==> src/rtl/arm_ctrl_pkg.sv <==
// Shared control-unit types for the multicycle ARM datapath.
// Holds the main FSM state encoding and the ALU source / result mux select codes.
package arm_ctrl_pkg;

  typedef enum logic [3:0] {
    FETCH    = 4'd0,
    DECODE   = 4'd1,
    MEMADR   = 4'd2,
    MEMREAD  = 4'd3,
    MEMWB    = 4'd4,
    MEMWRITE = 4'd5,
    EXECUTER = 4'd6,
    EXECUTEI = 4'd7,
    ALUWB    = 4'd8,
    BRANCH   = 4'd9
  } state_t;

  // ALUSrcB selects: register operand, extended immediate, constant four
  localparam logic [1:0] SRCB_REG  = 2'b00;
  localparam logic [1:0] SRCB_IMM  = 2'b01;
  localparam logic [1:0] SRCB_FOUR = 2'b10;

  // ResultSrc selects: registered ALU output, memory read data, live ALU result
  localparam logic [1:0] RES_ALUOUT    = 2'b00;
  localparam logic [1:0] RES_DATA      = 2'b01;
  localparam logic [1:0] RES_ALURESULT = 2'b10;

  localparam logic [1:0] OP_DP     = 2'b00;
  localparam logic [1:0] OP_MEM    = 2'b01;
  localparam logic [1:0] OP_BRANCH = 2'b10;

endpackage

==> src/rtl/multicycle_main_fsm_decode.sv <==
// Purely combinational Moore decode of the main FSM state into datapath controls.
// InstrDone is the only output that also looks at inputs (Op for undefined retire, Stall).
module multicycle_main_fsm_decode
  import arm_ctrl_pkg::*;
(
  input  state_t     state,
  input  logic [1:0] Op,
  input  logic       Stall,
  output logic       IRWrite,
  output logic       NextPC,
  output logic       RegW,
  output logic       MemW,
  output logic       Branch,
  output logic       ALUOp,
  output logic       AdrSrc,
  output logic       ALUSrcA,
  output logic [1:0] ALUSrcB,
  output logic [1:0] ResultSrc,
  output logic       InstrDone
);

  always_comb begin
    IRWrite   = 1'b0;
    NextPC    = 1'b0;
    RegW      = 1'b0;
    MemW      = 1'b0;
    Branch    = 1'b0;
    ALUOp     = 1'b0;
    AdrSrc    = 1'b0;
    ALUSrcA   = 1'b0;
    ALUSrcB   = SRCB_REG;
    ResultSrc = RES_ALUOUT;
    case (state)
      FETCH: begin
        IRWrite   = 1'b1;
        NextPC    = 1'b1;
        ALUSrcA   = 1'b1;
        ALUSrcB   = SRCB_FOUR;
        ResultSrc = RES_ALURESULT;
      end
      DECODE: begin
        ALUSrcA   = 1'b1;
        ALUSrcB   = SRCB_FOUR;
        ResultSrc = RES_ALURESULT;
      end
      MEMADR:   ALUSrcB = SRCB_IMM;
      MEMREAD:  AdrSrc  = 1'b1;
      MEMWB: begin
        ResultSrc = RES_DATA;
        RegW      = 1'b1;
      end
      MEMWRITE: begin
        AdrSrc = 1'b1;
        MemW   = 1'b1;
      end
      EXECUTER: ALUOp = 1'b1;
      EXECUTEI: begin
        ALUOp   = 1'b1;
        ALUSrcB = SRCB_IMM;
      end
      ALUWB:    RegW = 1'b1;
      BRANCH: begin
        ALUSrcB   = SRCB_IMM;
        ResultSrc = RES_ALURESULT;
        Branch    = 1'b1;
      end
      default: ;
    endcase
  end

  // An undefined opcode retires straight out of DECODE
  always_comb begin
    InstrDone = 1'b0;
    if (!Stall) begin
      case (state)
        MEMWB, MEMWRITE, ALUWB, BRANCH: InstrDone = 1'b1;
        DECODE:                         InstrDone = (Op == 2'b11);
        default:                        InstrDone = 1'b0;
      endcase
    end
  end

endmodule

==> src/rtl/multicycle_main_fsm.sv <==
// Main control FSM of the multicycle ARM processor: state register and sequencing.
// Output decoding lives in multicycle_main_fsm_decode.
module multicycle_main_fsm
  import arm_ctrl_pkg::*;
(
  input  logic       clk,
  input  logic       reset,
  input  logic [1:0] Op,
  input  logic [5:0] Funct,
  input  logic       Stall,
  output logic       IRWrite,
  output logic       NextPC,
  output logic       RegW,
  output logic       MemW,
  output logic       Branch,
  output logic       ALUOp,
  output logic       AdrSrc,
  output logic       ALUSrcA,
  output logic [1:0] ALUSrcB,
  output logic [1:0] ResultSrc,
  output logic       InstrDone,
  output logic [3:0] StateOut
);

  state_t state;
  state_t next;

  // Only the I and L bits steer sequencing; the rest belong to the ALU decoder
  logic unused_funct;
  assign unused_funct = ^Funct[4:1];

  always_ff @(posedge clk or posedge reset) begin
    if (reset)
      state <= FETCH;
    else if (!Stall)
      state <= next;
  end

  // Unused encodings fall through the default and recover to FETCH
  always_comb begin
    next = FETCH;
    case (state)
      FETCH: next = DECODE;
      DECODE: begin
        case (Op)
          OP_DP:     next = Funct[5] ? EXECUTEI : EXECUTER;
          OP_MEM:    next = MEMADR;
          OP_BRANCH: next = BRANCH;
          default:   next = FETCH;
        endcase
      end
      MEMADR:   next = Funct[0] ? MEMREAD : MEMWRITE;
      MEMREAD:  next = MEMWB;
      EXECUTER: next = ALUWB;
      EXECUTEI: next = ALUWB;
      default:  next = FETCH;
    endcase
  end

  multicycle_main_fsm_decode u_decode (
    .state     (state),
    .Op        (Op),
    .Stall     (Stall),
    .IRWrite   (IRWrite),
    .NextPC    (NextPC),
    .RegW      (RegW),
    .MemW      (MemW),
    .Branch    (Branch),
    .ALUOp     (ALUOp),
    .AdrSrc    (AdrSrc),
    .ALUSrcA   (ALUSrcA),
    .ALUSrcB   (ALUSrcB),
    .ResultSrc (ResultSrc),
    .InstrDone (InstrDone)
  );

  assign StateOut = state;

endmodule

==> config.mk <==
export PLATFORM = asap7
export DESIGN_NAME = multicycle_main_fsm
export DESIGN_NICKNAME = d
export VERILOG_FILES = /design/src/rtl/arm_ctrl_pkg.sv /design/src/rtl/multicycle_main_fsm_decode.sv /design/src/rtl/multicycle_main_fsm.sv
export SDC_FILE = /design/constraint.sdc
export NUM_CORES = 1
export LEC_CHECK = 0
export BUFFER_PORTS_ARGS = -buffer_cell BUFx2_ASAP7_75t_R
export CAP_MARGIN = 20
export CORE_MARGIN = 1.2
export CORE_UTILIZATION = 42
export CORNER = WC
export DETAILED_ROUTE_END_ITERATION = 16
export GPL_ROUTABILITY_DRIVEN = 0
export PLACE_DENSITY = 0.76
export SYNTH_ARGS = -nofsm -noshare
export SYNTH_HDL_FRONTEND = slang
export SYNTH_SLANG_ARGS = --single-unit
==> constraint.sdc <==
# times in ps, capacitances in fF
create_clock -name clk -period 355 [get_ports clk]
set_input_delay 88.75 -clock clk [delete_from_list [all_inputs] [get_ports clk]]
set_output_delay 88.75 -clock clk [all_outputs]
set_load 5 [all_outputs]
==> results.toml, run 1 <==
[outcome]
status = "finished with violations"
violations = "negative setup slack"

[pwr]
design_power_total_mw = 0.116
p_per_area_nw_per_um2 = 8870
leakage_nw = 211
peakVddDrop_mv = 3.11

[synth]
synth_comb_area_leader = "simple AND/OR/NAND/NOR gates"
post-synth-top-count-cell = "AND3x1"
ys_seq_area_share_pct = 20.3
synth-simple-area-share_pct = 31.4
synthAdderAreaFrac_pct = 0
synth_top_area_share_pct = 20.3
yosysWarnings = 1
synth.area.top_cells = "DFFASRHQNx1 (20%), BUFx6f (9.8%), AND3x1 (7.0%), OA31x2 (5.9%), XOR2x2 (4.3%)"
synth_top_area_cell = "DFFASRHQNx1"
synth_area_um2 = 7.47
synth_compound_area_share_pct = 19.1
async_reset_ff_share_pct = 100
avgSynthCellArea_um2 = 0.129
synth_seq_cells = 4
synth_ff_type = "DFFASRHQNx1"
synth_cell_types = 30
synth_xor_area_share_pct = 4.30
syn_inst = 58
synth.cells.most_frequent = "AND3x1 (6), BUFx6f (5), DFFASRHQNx1 (4), INVx1 (4)"

[global_route]
grt_max_degree = 12
grt_pass1_vias = 701
grt_usage_pct = 5.27
grt_overflow = 0
grt_pass1_wl_um = 292

[cts]
clock_latency_ps = 50
clock-sinks = 4
cts_hold_buf = 0
h-tree-depth = 1
clk_pin_slew_worst_paths_ps = 15
clock_tree.root_cell = "BUFx2"
clockBufferDepth = 2
cts_tree = "built"
cts_buffers = 3

[sta]
hold_viol_final = 0
setup_ws_ps = -63.9
fmax_ghz = 2.39
max_slew_margin_pct = 80.9
hold_slack_ps = 48.6
min_period_ps = 419
report.final.slew_viol_count = 0
setup_viol = 14
tns_ps = -526
finalCritPeriodShare_pct = 118
grt_setup_unrepaired = "true"
skew_ps = 2.32
worstMarginPinSlew_ps = 61.2

[critical_path]
crit_start = "StateOut[2]$_DFFE_PP0N_"
crit_slowest_cell = "DFFASRHQNx1"
crit_chain = "BUFx6f -> AND2x4 -> AO21x1 -> OA31x2 -> BUFx6f"
start_kind = "register"
cp.required_ps = 266
path_max_fanout = 5
crit_top_cell = "BUFx6f"
slowest_delay_ps = 99
timing.rr.start = "StateOut[2]$_DFFE_PP0N_"
worst_setup_path_end_kind = "output pin"
cp.arrival_ps = 330
critPathKind = "reg2out"

[die]
die_y_um = 6.62
num_rows = 15
dieWidth_um = 6.62
io-pin-count = 28
dieArea_um2 = 43.8
initial_utilization_pct = 44.3
coreArea_um2 = 16.8

[cells_and_area]
antenna-diode-count = 0
area_growth_pct = 76.0
drive_gt1_share_pct = 72.3
nNetsFinal = 114
largest_reg_flops = 4

[detailed_routing]
dr.pass1.iters = 2
wire_per_inst_um = 1.45
viasPerCell = 5.53
drc = 0
drtIter0Drc = 21
wl_um = 190
drt-m2-wl_um = 57
vias = 724
dr_wl_m3_um = 94
antenna_left = 0
route.m4.wl_um = 24

[job]
drv_cap = 0

[placed_design]
port_buffers = 23
post-dp-hpwl_um = 128

[hold_path]
hold_class = "in2async"
## metrics by stage
stage               util [%]  std cells  setup slack, ps  instance area (um2)
CTS                     74.0        128            -61.6                 12.5
finish                  78.0        131            -63.9                 13.1
detailed placement      62.9        120            -9.83                 10.6
global placement        62.9        120            -8.59                 10.6
floorplan                  -         61            -22.2                 7.98
global route            78.0        131            -73.2                 13.1
## layout by cell type (no fill, tap or decap), drive strengths merged
cell type | netlist | layout
AND2 | 4 | 4
AND3 | 6 | 6
AND4 | 3 | 3
AND5 | 2 | 2
AO21 | 3 | 3
AO32 | 2 | 2
AOI22 | 1 | 1
BUF | 10 | 50
DFFASRHQN | 4 | 4
INV | 8 | 8
NAND2 | 3 | 3
NOR2 | 2 | 2
OA21 | 1 | 1
OA211 | 1 | 1
OA31 | 2 | 2
OAI21 | 1 | 1
OR2 | 1 | 1
OR4 | 1 | 1
TIEHI | 1 | 4
XOR2 | 2 | 2
## power breakdown
| group | total, mW | switching, mW | internal, mW | leakage [nW] |
|---|---|---|---|---|
| sequential | 0.0123 | 0.00157 | 0.0108 | 8.83 |
| combinational | 0.0936 | 0.0435 | 0.0499 | 199 |
| clock | 0.0105 | 0.00391 | 0.00660 | 2.83 |
## worst paths after layout
check                      slack (ps)  cells past startpoint                 endpoint
max in group asynchronous         291                      2  StateOut[1]$_DFFE_PP0N_
min reg2reg                       141                      2  StateOut[0]$_DFFE_PP0N_
max                               -64                      5               ALUSrcB[0]
max reg2reg                         6                      6  StateOut[3]$_DFFE_PP0N_
min                                49                      2  StateOut[2]$_DFFE_PP0N_
min in group clk                   92                      3  StateOut[0]$_DFFE_PP0N_
## final cells by class
class / instances / area, um2
sequential: 4 / 1.52
tie: 4 / 0.175
tap: 30 / 0.875
timing repair buffer: 47 / 5.25
inverter: 8 / 0.554
clock buffer: 3 / 0.219
fill: 73 / 3.70
multi-input combinational: 35 / 4.55
## timing repair
item,CTS,global route
hold endpoints to repair,0,0
setup buffers,4,3
setup endpoints to repair,16,16
resized for setup,46,13
pin swaps,3,0
gates cloned,1,1
## critical path: cells and delay by family, from the launching register on
family / cells / cell delay (ps)
DFF: 1 / 99
buffers and inverters: 2 / 74
AOI/OAI and AO/OA: 2 / 73
and+or+nand+nor: 1 / 33
## layer usage
| layer | GRT usage, % | share of wire [%] | vias to the layer above |
|---|---|---|---|
| M7 | 0 | 0 | - |
| M6 | 0 | 0 | 0 |
| M3 | 11.1 | 49 | 57 |
| M4 | 2.15 | 13 | 17 |
| M5 | 3.13 | 7.4 | 0 |
| M1 | - | - | 276 |
| M2 | 9.33 | 30 | 374 |
## kinds of logic (layout without fill, tap and decap cells)
logic type | after synthesis | in the layout
simple gates | 22 | 22
other cells | 1 | 4
flops | 4 | 4
buf+inv | 18 | 58
compound gates | 11 | 11
xor+xnor | 2 | 2
Power figures use the tool's default switching activity.
==> run 2: changes to the inputs <==
ABC_AREA = 1   (was default)
CORE_UTILIZATION = 43   (was 42)
CTS_CLUSTER_SIZE = 20   (was default)
HOLD_SLACK_MARGIN = 3.0   (was default)
==> run 2 against run 1 <==
Against the previous run:
- the run still ends with negative setup slack unresolved
- sequential power is 9.8% lower
- via count is 11% lower
- clock skew is 0.65 ps higher
- die area is 3.1% higher
- first-iteration DRC count is 71% lower
- total power is 33% lower
- register-to-register slack better by 17 ps
- largest power group unchanged
- highest routed layer unchanged
==> results.toml, run 2 <==
[cells_and_area]
postLayoutCellArea_um2 = 12.7
nNetsFinal = 117
final_cells = 134
final_common_cell = "BUFx2"
largest_reg_flops = 4
antenna-diode-count = 0
area_growth_pct = 58.9
final_cell_mix = "BUFx2 (24), BUFx6f (11), BUFx3 (10)"
fill_cells = 97
drive_gt1_share_pct = 68.3

[die]
dieArea_um2 = 45.1
coreArea_um2 = 17.3
initial_utilization_pct = 46.4
io-pin-count = 28
num_rows = 15
dieWidth_um = 6.72
die_y_um = 6.72

[sta]
skew_ps = 2.97
finalCritPeriodShare_pct = 123
hold_viol_final = 0
report.final.slew_viol_count = 0
worstMarginPinSlew_ps = 87.3
max_slew_margin_pct = 72.7
grt_setup_unrepaired = "true"
fmax_ghz = 2.29
setup_ws_ps = -80.8
tns_ps = -700
setup_viol = 14
min_period_ps = 436

[critical_path]
cp.required_ps = 266
cp.arrival_ps = 347
critPathKind = "reg2out"
start_kind = "register"
path_max_fanout = 3
worst_setup_path_end_kind = "output pin"

[detailed_routing]
antenna_left = 0
drtIter0Drc = 6
drc = 0
drt-m2-wl_um = 47
vias = 646
dr.pass1.iters = 2
dr_wl_m3_um = 84
wl_um = 163
wire_per_inst_um = 1.22
route.m4.wl_um = 18
viasPerCell = 4.82

[cts]
cts_buffers = 3
clockBufferDepth = 2
clock_tree.root_cell = "BUFx2"
clock_latency_ps = 51
cts_tree = "built"
clk_pin_slew_worst_paths_ps = 16
clock-sinks = 4
h-tree-depth = 1

[synth]
avgSynthCellArea_um2 = 0.131
synth_cell_types = 25
async_reset_ff_share_pct = 100
synth_top_area_share_pct = 18.9
yosysWarnings = 1
ys_seq_area_share_pct = 18.9
synth_area_um2 = 8.02
syn_inst = 61
synth_ff_type = "DFFASRHQNx1"
synth.cells.most_frequent = "AOI21x1 (6), NOR2x2 (6), NAND2x1 (5)"
synth.area.top_cells = "DFFASRHQNx1 (19%), NOR2x2 (11%), BUFx12f (9.8%), AOI21x1 (8.7%), NAND3x1 (6.0%)"
synth_top_area_cell = "DFFASRHQNx1"
synth_seq_cells = 4

[outcome]
violations = "negative setup slack"
status = "finished with violations"

[hold_path]
hold_class = "in2async"

[global_route]
grt_pass1_wl_um = 298
grt_max_degree = 10
grt_usage_pct = 5.23
grt_overflow = 0
grt_pass1_vias = 739

[placed_design]
post-dp-hpwl_um = 138
port_buffers = 23
placed_cell_area_um2 = 10.9
placedCellCount = 125

[job]
drv_cap = 0

[pwr]
pwr-share-clk_pct = 13.9
leakage_nw = 180
p_per_area_nw_per_um2 = 6100
p_int_mw = 0.0428
switching_share_pct = 44.7
combinationalPowerShare_pct = 71.8
peakVddDrop_mv = 1.97
p_sw_mw = 0.0347
p_seq_share_pct = 14.3
-- run 2: cell types whose count changed after synthesis, moves of 3 or more --
cell	before	now
NAND2x1	2	5
NOR2x2	0	6
BUFx6f	5	2
AND3x1	6	3
AOI21x1	0	6
INVx4	3	0
NAND3x1	0	3
-- run 2: final cells by class --
class | instances | area, um2 | area share, %
Tie cell | 4 | 0.175 | 1.37
Timing Repair Buffer | 45 | 4.65 | 36.5
Sequential cell | 4 | 1.52 | 11.9
Multi-Input combinational cell | 39 | 4.55 | 35.7
Clock buffer | 3 | 0.219 | 1.72
Inverter | 9 | 0.758 | 5.95
Tap cell | 30 | 0.875 | 6.86
-- run 2: timing repair --
item / CTS / global route
resized for setup: 39 / 3
pin swaps: 6 / 0
hold endpoints to repair: 0 / 0
gates cloned: 0 / 0
setup buffers: 5 / 1
hold buffers: 0 / 0
setup endpoints to repair: 15 / 16
-- run 2: worst paths after layout --
check	start	endpoint	slack, ps	depth (start not counted)
setup / recovery	StateOut[3]$_DFFE_PP0N_	InstrDone	-81	6
hold / removal	reset	StateOut[3]$_DFFE_PP0N_	49	2
setup reg to reg	StateOut[2]$_DFFE_PP0N_	StateOut[3]$_DFFE_PP0N_	23	8
hold reg to reg	StateOut[0]$_DFFE_PP0N_	StateOut[0]$_DFFE_PP0N_	138	3
max in group asynchronous	reset	StateOut[2]$_DFFE_PP0N_	289	2
min in group clk	Stall	StateOut[0]$_DFFE_PP0N_	77	2
-- run 2: power groups by stage --
| stage | clock, mW | sequential [mW] | combinational, mW |
|---|---|---|---|
| after CTS | 0.0109 | 0.0112 | 0.0553 |
| after detailed placement | 0 | 0.0119 | 0.0445 |
| after global routing | 0.0116 | 0.0113 | 0.0584 |
| after global placement | 0 | 0.0119 | 0.0443 |
| final | 0.0108 | 0.0111 | 0.0558 |
| after floorplan | 0 | 0.0118 | 0.0376 |
-- run 2: cells by family (layout without fill, tap and decap cells) --
kind of cell / count (synthesis) / count (layout) / share of synthesized area, %
AND/OR/NAND/NOR: 27 / 27 / 38.2
AO/OA/AOI/OAI: 12 / 12 / 16.7
buffers and inverters: 17 / 57 / 25.6
flip-flops: 4 / 4 / 18.9
other: 1 / 4 / 0.545
-- run 2: routing by layer --
layer  GRT usage, %  share of wire [%]  up-vias
M1                -                  -      270
M2             9.20                 29      325
M3             10.9                 52       36
M4             2.13                 11       15
M5             3.39                8.6        0
M6                0                  0        0
M7                0                  0        -
-- run 2: worst max-delay path, cell delays in order (launching register included) --
cell and delay (ps):
DFFASRHQNx1 118, INVx3 35, NOR2x2 26, INVx2 20
AO21x1 38, AOI21x1 17, BUFx3 40
-- run 2: through the flow --
| stage | power, mW | utilization (%) | worst slack (ps) | hold slack [ps] |
|---|---|---|---|---|
| 5_1_grt | 0.0812 | 73.8 | -95.0 | 48.6 |
| 3_3_place_gp | 0.0562 | 62.9 | -27.4 | 102 |
| 3_5_place_dp | 0.0564 | 62.9 | -29.0 | 103 |
| 6_report | 0.0777 | 73.8 | -80.8 | 49.0 |
| 2_1_floorplan | 0.0494 | - | -38.3 | 73.3 |
| 4_1_cts | 0.0774 | 73.0 | -81.2 | 49.1 |
==> run 3: changes to the inputs <==
CORE_UTILIZATION = 30   (was 43)
PLACE_DENSITY = default   (was 0.76)
==> run 3 against run 2 <==
Against the previous run:
- clock power about the same
- first-iteration DRC count fell by 100%
- the flow still finishes with violations (negative setup slack)
- clock skew is 0.21 ps lower
- cell area is 8.8% higher
- combinational power is 5.7% higher
- clock-buffer cell count stayed put
- largest cell class unchanged
- maximum frequency about the same
- sequential share of layout area decreased by 0.96 points
==> results.toml, run 3 (same netlist as run 2, synthesis figures left out) <==
[critical_path]
timing.rr.start = "StateOut[1]$_DFFE_PP0N_"
reg2reg_setup_slack_ps = -19
critPathKind = "reg2out"
r2r-end = "StateOut[3]$_DFFE_PP0N_"
cp.arrival_ps = 347
r2r_cells = 9
path_max_fanout = 3
crit_start = "StateOut[3]$_DFFE_PP0N_"
worst_setup_path_end_kind = "output pin"
start_kind = "register"
cp.required_ps = 266

[cts]
clock_tree.root_cell = "BUFx2"
h-tree-depth = 1
clock_latency_ps = 51
clock-sinks = 4
clockBufferDepth = 2
clk_pin_slew_worst_paths_ps = 15
cts_buffers = 3
cts_tree = "built"

[detailed_routing]
wire_per_inst_um = 1.22
viasPerCell = 4.84
vias = 717
dr.pass1.iters = 1
drtIter0Drc = 0
drc = 0
antenna_left = 0
wl_um = 181

[pwr]
p_per_area_nw_per_um2 = 5850
design_power_total_mw = 0.0812
peakVddDrop_mv = 2.27
leakage_nw = 206

[cells_and_area]
area_growth_pct = 72.9
antenna-diode-count = 0
nNetsFinal = 125
drive_gt1_share_pct = 72.3
final_common_cell = "BUFx2"
largest_reg_flops = 4
final_cell_mix = "BUFx2 (22), BUFx6f (15), BUFx3 (14)"

[global_route]
grt_usage_pct = 4.07
grt_overflow = 0
grt_pass1_vias = 727
grt_pass1_wl_um = 305
grt_max_degree = 9

[sta]
max_slew_margin_pct = 73.4
grt_setup_unrepaired = "true"
fmax_ghz = 2.29
report.final.slew_viol_count = 0
hold_viol_final = 0
min_period_ps = 436
finalCritPeriodShare_pct = 123
setup_viol = 16
worstMarginPinSlew_ps = 85.1
skew_ps = 2.76
hold_slack_ps = 48.4
setup_ws_ps = -80.7

[placed_design]
port_buffers = 23
post-dp-hpwl_um = 147

[hold_path]
hold_class = "in2async"

[job]
drv_cap = 0

[die]
die_y_um = 7.57
io-pin-count = 28
dieWidth_um = 7.57
dieArea_um2 = 57.3
initial_utilization_pct = 32.5
num_rows = 18
coreArea_um2 = 24.7

[outcome]
status = "finished with violations"
violations = "negative setup slack"
[run 3: changes by cell type in the layout (fill, tap and decap cells not counted), sizes merged]
cell  before  now
BUF       48   56
[run 3: worst max-delay path by stage]
stage | slack (ps) | to | cells after the start
after floorplan | -38 | AdrSrc | 5
after global placement | -31 | RegW | 6
after detailed placement | -30 | RegW | 6
after CTS | -84 | RegW | 6
after global routing | -91 | InstrDone | 6
final | -81 | InstrDone | 6
[run 3: what timing repair did]
action | in CTS | in global routing
gates cloned | 0 | 0
pin swaps | 5 | 4
endpoints found under the setup margin | 17 | 18
resized for setup | 45 | 18
setup buffers | 8 | 7
hold buffers | 0 | 0
[run 3: area by class of cell]
class	instances	area, um2
timing repair buffer	53	5.53
tie	4	0.175
clock buffer	3	0.219
sequential	4	1.52
inverter	9	0.758
fill	143	10.8
multi-input combinational	39	4.62
tap	36	1.05
[run 3: per-stage QoR]
stage / util (%) / instances / TNS (ps) / area (um2) / setup WS (ps)
floorplan: - / 64 / -129 / 8.37 / -38.3
global placement: 45.7 / 134 / -187 / 11.3 / -30.9
detailed placement: 45.7 / 134 / -206 / 11.3 / -30.3
CTS: 53.6 / 145 / -931 / 13.2 / -84.1
global route: 56.2 / 148 / -1115 / 13.9 / -91.1
finish: 56.2 / 148 / -948 / 13.9 / -80.7
[run 3: worst max-delay path, cell delays in order (launching register included)]
cell,delay [ps]
DFFASRHQNx1,117
INVx3,32
BUFx6f,31
NAND2x2,14
AO21x1,42
AOI21x1,20
BUFx3,37
[run 3: power by group]
part,leakage (nW),internal [mW],total (mW),switching (mW)
clock,2.83,0.00661,0.0107,0.00408
combinational,194,0.0287,0.0590,0.0301
sequential,9.50,0.0101,0.0115,0.00140
[run 3: routing by layer]
layer	GRT usage (%)	wire, um
M7	0	0
M6	0	0
M5	2.63	12
M4	1.35	12
M3	7.99	90
M2	7.98	65
